### src/rtl/key_filter.sv
// key_filter: multi-channel key debouncer with press/release,
// long-press and auto-repeat pulse generation.
//
// Ports:
//   clk          sole clock, rising edge
//   rst_n        async-assert active-low reset
//   ori_signal   raw asynchronous key inputs, one per channel
//   level        debounced pressed state per channel
//   pos_signal   one-clk pulse when a press is accepted
//   neg_signal   one-clk pulse when a release is accepted
//   long_signal  one-clk pulse when the hold time is reached
//   rep_signal   one-clk auto-repeat pulse after long press
module key_filter #(
   parameter int N_CH         = 4,
   parameter int TICK_DIV     = 100000,
   parameter int STABLE_CNT   = 3,
   parameter int HOLD_TICKS   = 50,
   parameter int REPEAT_TICKS = 10,
   parameter bit REPEAT_EN    = 1'b1,
   parameter bit ACTIVE_LOW   = 1'b0
) (
   input  logic            clk,
   input  logic            rst_n,
   input  logic [N_CH-1:0] ori_signal,
   output logic [N_CH-1:0] level,
   output logic [N_CH-1:0] pos_signal,
   output logic [N_CH-1:0] neg_signal,
   output logic [N_CH-1:0] long_signal,
   output logic [N_CH-1:0] rep_signal
);

   // Counter widths: each counter only ever holds values up to
   // its terminal count, so none of them can wrap.
   localparam int TW = (TICK_DIV > 1) ? $clog2(TICK_DIV) : 1;
   localparam int SW = (STABLE_CNT > 1) ? $clog2(STABLE_CNT) : 1;
   localparam int HW = $clog2(HOLD_TICKS + 1);
   localparam int RW = (REPEAT_TICKS > 1) ? $clog2(REPEAT_TICKS) : 1;

   localparam logic [TW-1:0] TICK_MAX = TW'(TICK_DIV - 1);
   localparam logic [SW-1:0] STAB_MAX = SW'(STABLE_CNT - 1);
   localparam logic [HW-1:0] HOLD_MAX = HW'(HOLD_TICKS);
   localparam logic [HW-1:0] HOLD_PRE = HW'(HOLD_TICKS - 1);
   localparam logic [RW-1:0] REP_MAX  = RW'(REPEAT_TICKS - 1);

   logic [N_CH-1:0] r_sync1;
   logic [N_CH-1:0] r_sync2;
   logic [N_CH-1:0] w_samp;
   logic [TW-1:0]   r_tick_cnt;
   logic            w_tick;

   always_ff @(posedge clk or negedge rst_n) begin
      if (!rst_n) begin
         r_sync1 <= '0;
         r_sync2 <= '0;
      end else begin
         r_sync1 <= ori_signal;
         r_sync2 <= r_sync1;
      end
   end

   assign w_samp = r_sync2 ^ {N_CH{ACTIVE_LOW}};

   assign w_tick = (r_tick_cnt == TICK_MAX);

   always_ff @(posedge clk or negedge rst_n) begin
      if (!rst_n) begin
         r_tick_cnt <= '0;
      end else if (w_tick) begin
         r_tick_cnt <= '0;
      end else begin
         r_tick_cnt <= r_tick_cnt + 1'b1;
      end
   end

   for (genvar g = 0; g < N_CH; g++) begin : g_ch
      logic          r_lvl;
      logic          r_pos;
      logic          r_neg;
      logic          r_long;
      logic          r_rep;
      logic [SW-1:0] r_stab;
      logic [HW-1:0] r_hold;
      logic [RW-1:0] r_rep_cnt;
      logic          w_diff;
      logic          w_flip;

      assign w_diff = w_samp[g] ^ r_lvl;
      // Last of STABLE_CNT consecutive differing ticks.
      assign w_flip = w_tick & w_diff & (r_stab == STAB_MAX);

      always_ff @(posedge clk or negedge rst_n) begin
         if (!rst_n) begin
            r_lvl     <= 1'b0;
            r_pos     <= 1'b0;
            r_neg     <= 1'b0;
            r_long    <= 1'b0;
            r_rep     <= 1'b0;
            r_stab    <= '0;
            r_hold    <= '0;
            r_rep_cnt <= '0;
         end else begin
            r_pos  <= w_flip & ~r_lvl;
            r_neg  <= w_flip & r_lvl;
            r_long <= 1'b0;
            r_rep  <= 1'b0;

            if (w_tick) begin
               if (!w_diff || w_flip) begin
                  r_stab <= '0;
               end else begin
                  r_stab <= r_stab + 1'b1;
               end
            end

            if (w_flip) begin
               r_lvl <= ~r_lvl;
            end

            // Release wins over any long/repeat due on that tick.
            if (w_flip && r_lvl) begin
               r_hold    <= '0;
               r_rep_cnt <= '0;
            end else if (w_tick && r_lvl) begin
               if (r_hold != HOLD_MAX) begin
                  r_hold <= r_hold + 1'b1;
                  if (r_hold == HOLD_PRE) begin
                     r_long <= 1'b1;
                  end
               end else if (REPEAT_EN) begin
                  if (r_rep_cnt == REP_MAX) begin
                     r_rep_cnt <= '0;
                     r_rep     <= 1'b1;
                  end else begin
                     r_rep_cnt <= r_rep_cnt + 1'b1;
                  end
               end
            end
         end
      end

      assign level[g]       = r_lvl;
      assign pos_signal[g]  = r_pos;
      assign neg_signal[g]  = r_neg;
      assign long_signal[g] = r_long;
      assign rep_signal[g]  = r_rep;
   end

endmodule

### config.mk
export PLATFORM = ihp-sg13g2
export DESIGN_NAME = key_filter
export DESIGN_NICKNAME = d
export VERILOG_FILES = /design/src/rtl/key_filter.sv
export SDC_FILE = /design/constraint.sdc
export NUM_CORES = 1
export LEC_CHECK = 0
export BUFFER_PORTS_ARGS = -buffer_cell sg13g2_buf_4
export CAP_MARGIN = 20
export CORE_MARGIN = 22
export CORE_UTILIZATION = 30
export CTS_BUF_LIST = sg13g2_buf_16
export DETAILED_ROUTE_END_ITERATION = 10
export SLEW_MARGIN = 20
export SYNTH_ARGS = -nofsm -noshare
export SYNTH_HDL_FRONTEND = slang
export SYNTH_SLANG_ARGS = --single-unit
export TNS_END_PERCENT = 50
### constraint.sdc
create_clock -name clk -period 1.1 [get_ports clk]
set_input_delay 0.055 -clock clk [delete_from_list [all_inputs] [get_ports clk]]
set_output_delay 0.055 -clock clk [all_outputs]
set_load 0.03 [all_outputs]
**Word-level counts from Yosys, hierarchy flattened**

Cells that the tools add are included.

- Register bits after elaboration: 93
- Latch bits: 0
- Memory bits (writable): 0
- Memory bits (read-only): 0
- Input port bits: 6
- Output and inout bits: 20
- Word-level logic and storage cells: 190
- Memories: 0

- Add/sub/neg operators: 13
- $mul: 0
- Div/mod/pow operators: 0
- Order comparisons: 0
- Equality and inequality tests: 21
- Shift operators: 0
- Multiplexer cells: 65
- Bitwise logic cells: 24
- Reduce and logical (&&, ||, !) cells: 32

Operators by type and width:

| cell | number |
|---|---|
| two-way mux 6 bit | 12 |
| two-way mux 4 bit | 16 |
| two-way mux 1 bit | 32 |
| adder 6 x 1 -> 6 bit, second input constant | 4 |
| equality test 6 bit, second input constant | 4 |
| != test 6 bit, second input constant | 4 |
| adder 17 x 1 -> 17 bit, second input constant | 1 |
| equality test 17 bit, second input constant | 1 |
| two-way mux 17 bit | 1 |
| adder 4 x 1 -> 4 bit, second input constant | 4 |
| bitwise AND 1 bit | 16 |
| equality test 4 bit, second input constant | 4 |
| AND reduction 2 bit | 8 |
| nonzero test 2 bit | 8 |
| adder 2 x 1 -> 2 bit, second input constant | 4 |
| equality test 2 bit, second input constant | 4 |
| logical AND 1 bit | 8 |
| two-way mux 2 bit | 4 |
| != test 2 bit, second input constant | 4 |
| logical NOT 1 bit | 4 |
| logical OR 1 bit | 4 |
| NOT 1 bit | 4 |
| bitwise XOR 1 bit | 4 |

**Logic depth before layout (Yosys ltp)**

- Depth in word-level cells: 6
- Gate-level depth with buffers: 9
- Depth with buffers taken out: 5

**Worst setup path after synthesis**

OpenSTA, ideal clock, no wires.

- Path kind: register to register
- Start: reg r_tick_cnt[0]
- End: reg g_ch[1].r_hold[0]
- Setup time: 0.117 ns
- Data arrival time: 1.055 ns
- Data required time: 0.983 ns
- Slack: -0.072 ns
- Stages on the path, launching flop included: 9
- Buffers on the path: 3
- Clock period less this slack: 1.172 ns
- Path through: dfrbpq_1 buf_8 nand4_1 nor2_1 buf_4 nand4_1 buf_2 nor4_1 a21o_1

- Longest elaborated chain between the ends: 6
- Elaborated cells between the ends (all ways): 9
- Classes of those cells: eq/ne: 1; mux: 1; bitwise: 2; reduce/logical: 5

Ends and longest elaborated chain:

| what | line | RTL |
|---|---|---|
| start, declared | 48 | `logic [TW-1:0] r_tick_cnt;` |
| start signal, assigned | 71 | `r_tick_cnt <= r_tick_cnt + 1'b1;` |
| equality test 17 bit * | 63 | `assign w_tick = (r_tick_cnt == TICK_MAX);` |
| bitwise AND 1 bit (2 in series) | 89 | `assign w_flip = w_tick & w_diff & (r_stab == STAB_MAX);` |
| logical AND 1 bit | 120 | `if (w_flip && r_lvl) begin` |
| nonzero test 2 bit (no source line) | -- |  |
| AND reduction 2 bit (no source line) | -- |  |
| end signal, assigned | 125 | `r_hold <= r_hold + 1'b1;` |
| end, declared | 82 | `logic [HW-1:0] r_hold;` |

Every way passes the cells marked *; elsewhere a longest branch is shown, timed or not.
A chain may end at the register's enable or synchronous reset.

**Worst setup path in the final report**

- Start: reg r_tick_cnt[15]
- End: reg g_ch[3].r_stab[1]

- Longest elaborated chain between the ends: 5

Ends and longest elaborated chain:

| what | line | RTL |
|---|---|---|
| equality test 17 bit * | 63 |  |
| bitwise AND 1 bit (2 in series) | 89 |  |
| logical OR 1 bit | 108 | `if (!w_diff \|\| w_flip) begin` |
| two-way mux 2 bit | 108 |  |
| end signal, assigned | 111 | `r_stab <= r_stab + 1'b1;` |
| end, declared | 81 | `logic [SW-1:0] r_stab;` |

Marked as above.

==> impl_metrics.toml <==
[critical_path]
critical_path.max_fanout = 5
end_kind = "flop"
cp.arrival_ns = 1.34
cpMostUsedCell = "buf_2"
cp.required_ns = 1.18
crit_path_max_incr_delay_ns = 0.19
start_kind = "flop"
crit_buf_inv = 4
path_cells = "inv_2 > nor4_2 > buf_1 > buf_2 > nand3_1 > buf_2 > or4_1 > o21ai_1"
critPathSlowestCell = "dfrbpq_1"
path_delay_family = "simple AND/OR/NAND/NOR gates"
critical_path_class = "flop to flop"

[drt]
dr.pass1.iters = 4
vias_per_cell = 6.23
wl_metal2_mm = 8.22
top_layer = "Metal5"
route.metal3.wl_mm = 6.49
wl_per_cell_um = 23.9
ant_nets = 0
drt-total-wl_mm = 15.1
vias = 3923
drc = 0
drtIter0Drc = 158
wl_metal4_um = 330

[logic_synthesis]
synthFlopType = "dfrbpq_1"
yosysWarnings = 1
yosys.area.top_type = "dfrbpq_1"
synth_top_cell_area_share = 0.540
synth_comb_area_leader = "simple AND/OR/NAND/NOR gates"
synth-seq-cells = 93
synthesis.instances = 506
synth_area_um2 = 8430
synthMuxAreaShare = 0.00215
ys_seq_area_frac = 0.540
synth_compound_area_frac = 0.115
synth_nets = 512
synth_cell_types = 31
synthXorXnorAreaFrac = 0.0361
ys_top_cells_by_area = "dfrbpq_1, o21ai_1, buf_1, nand2_1, nor2_1"
synth_area_per_cell_um2 = 16.7
yosys.area_share.simple = 0.242

[grt]
grt_max_degree = 17
antenna_found_initial = 0
grt_pass1_wl_mm = 24.6
grt_pass1_vias = 4014
grtUsageTotal = 0.0465
gr-total-overflow = 0

[placed_design]
port_buffers = 25
post-place-cells = 583
dp_slack_ns = -0.161
dpl_cell_area_um2 = 9300
hpwl_mm = 11.2
gp_congestion = 0.498

[timing]
relSlewSlack = 0.875
fin_tns_setup_ns = -6.39
setup_viol = 69
rsz0062_at_grt = "yes"
worstMarginPinSlew_ns = 0.314
fin_crit_sh = 1.15
drv_slew = 0
clock.fmax_ghz = 0.793
fin_crit_ns = 1.26
drv_fanout = 1
whs_ns = 0.0688
finalClockSkew_ns = 0.00632
fin_ws_ns = -0.161
finalHoldViolations = 0

[floorplanning]
start_util = 0.303
die_height_um = 212
die_area_um2 = 44800
fp.dieW_um = 212
taps = 0
core_um2 = 27900
rows = 44
ios = 26

[clock_network]
cts_tree = "done"
insertion_delay_ns = 0.21
htreeDepth = 4
cts_root_buf = "buf_16"
cts_made_buffers = 17
clk_pin_slew_ns = 0.03
clkSinkCount = 93
clock_path_buffers = 2

[power_and_ir_drop]
power_mw = 7.92
vdd_drop_max_mv = 8.69
p_leak_nw = 1140
p_per_area_nw_per_um2 = 743

[layout]
stdcell_area_um2 = 10600
final_cells = 630
diodes = 0
layout_commonest_cell = "dfrbpq_1"
finalCoreUtilization = 0.382
area_delta_synth_final_pct = 26.3
layout_common_cells = "dfrbpq_1, o21ai_1, buf_1"
finalNetCount = 635
drive_above_1_share = 0.222

[status]
violations = "max-fanout violations, negative setup slack"
status = "finished, violations left"

[flow_run]
cap_violations = 0

[min_path]
hold_class = "primary input to asynchronous set/reset pin"
-- final timing paths --
kind                                           from                       endpoint  slack, ns  cells past startpoint
setup / recovery           r_tick_cnt[15]$_DFF_PN0_  g_ch[3].r_stab[1]$_DFFE_PN0P_      -0.16                      8
hold / removal                                rst_n  g_ch[3].r_hold[5]$_DFFE_PN0P_       0.07                      1
setup reg to reg           r_tick_cnt[15]$_DFF_PN0_  g_ch[3].r_stab[1]$_DFFE_PN0P_      -0.16                      8
hold reg to reg                r_sync1[1]$_DFF_PN0_           r_sync2[1]$_DFF_PN0_       0.19                      0
max in group asynchronous                     rst_n           r_sync1[2]$_DFF_PN0_       0.60                      3
min in group clk               r_sync1[1]$_DFF_PN0_           r_sync2[1]$_DFF_PN0_       0.19                      0
-- cells by family after synthesis --
family / after synthesis
AND/OR/NAND/NOR: 213
AO/OA/AOI/OAI: 103
flip-flops: 93
buffers and inverters: 75
XOR/XNOR: 21
multiplexers: 1
-- timing repair --
action                                 4_1_cts  5_1_grt
hold buffers                                 4        0
gates resized for setup                     32       29
endpoints found under the hold margin        4        0
cloned                                       0        0
setup buffers                               14       10
pin swaps                                   39       21
setup endpoints to repair                   74       77
-- cell type report --
cell class	count	area (um^2)
timing repair buffer	156	1640
sequential	93	4570
fill	1729	17200
clock buffer	17	771
multi-input combinational	338	3530
inverter	23	129
clock inverter	3	16.3
-- flip-flops by register name, indices dropped and copies added, names as in the netlist --
signal	flops
r_tick_cnt	17
g_ch.r_hold	24
g_ch.r_rep_cnt	16
g_ch.r_rep	4
g_ch.r_long	4
g_ch.r_neg	4
g_ch.r_lvl	4
g_ch.r_pos	4
r_sync2	4
r_sync1	4
g_ch.r_stab	8
-- cell usage after synthesis (all sizes together), types with 6 or more instances --
| cell type | instances |
|---|---|
| a21o | 7 |
| a21oi | 15 |
| and4 | 6 |
| buf | 52 |
| dfrbpq | 93 |
| inv | 23 |
| nand2 | 39 |
| nand2b | 27 |
| nand3 | 19 |
| nand3b | 10 |
| nand4 | 15 |
| nor2 | 40 |
| nor3 | 14 |
| nor4 | 19 |
| o21ai | 77 |
| or2 | 9 |
| xnor2 | 19 |
-- layer usage --
| layer | GRT usage | vias up |
|---|---|---|
| Metal2 | 0.117 | 1799 |
| Metal1 | - | 2048 |
| Metal4 | 0.000598 | 2 |
| Metal5 | 0 | - |
| Metal3 | 0.0728 | 74 |
-- report_power, final --
| group | total [mW] | switching [mW] | internal [mW] |
|---|---|---|---|
| Combinational | 0.0870 | 0.0548 | 0.0321 |
| Sequential | 4.58 | 0.00449 | 4.57 |
| Clock | 3.25 | 1.02 | 2.24 |
Power figures use the tool's default switching activity.
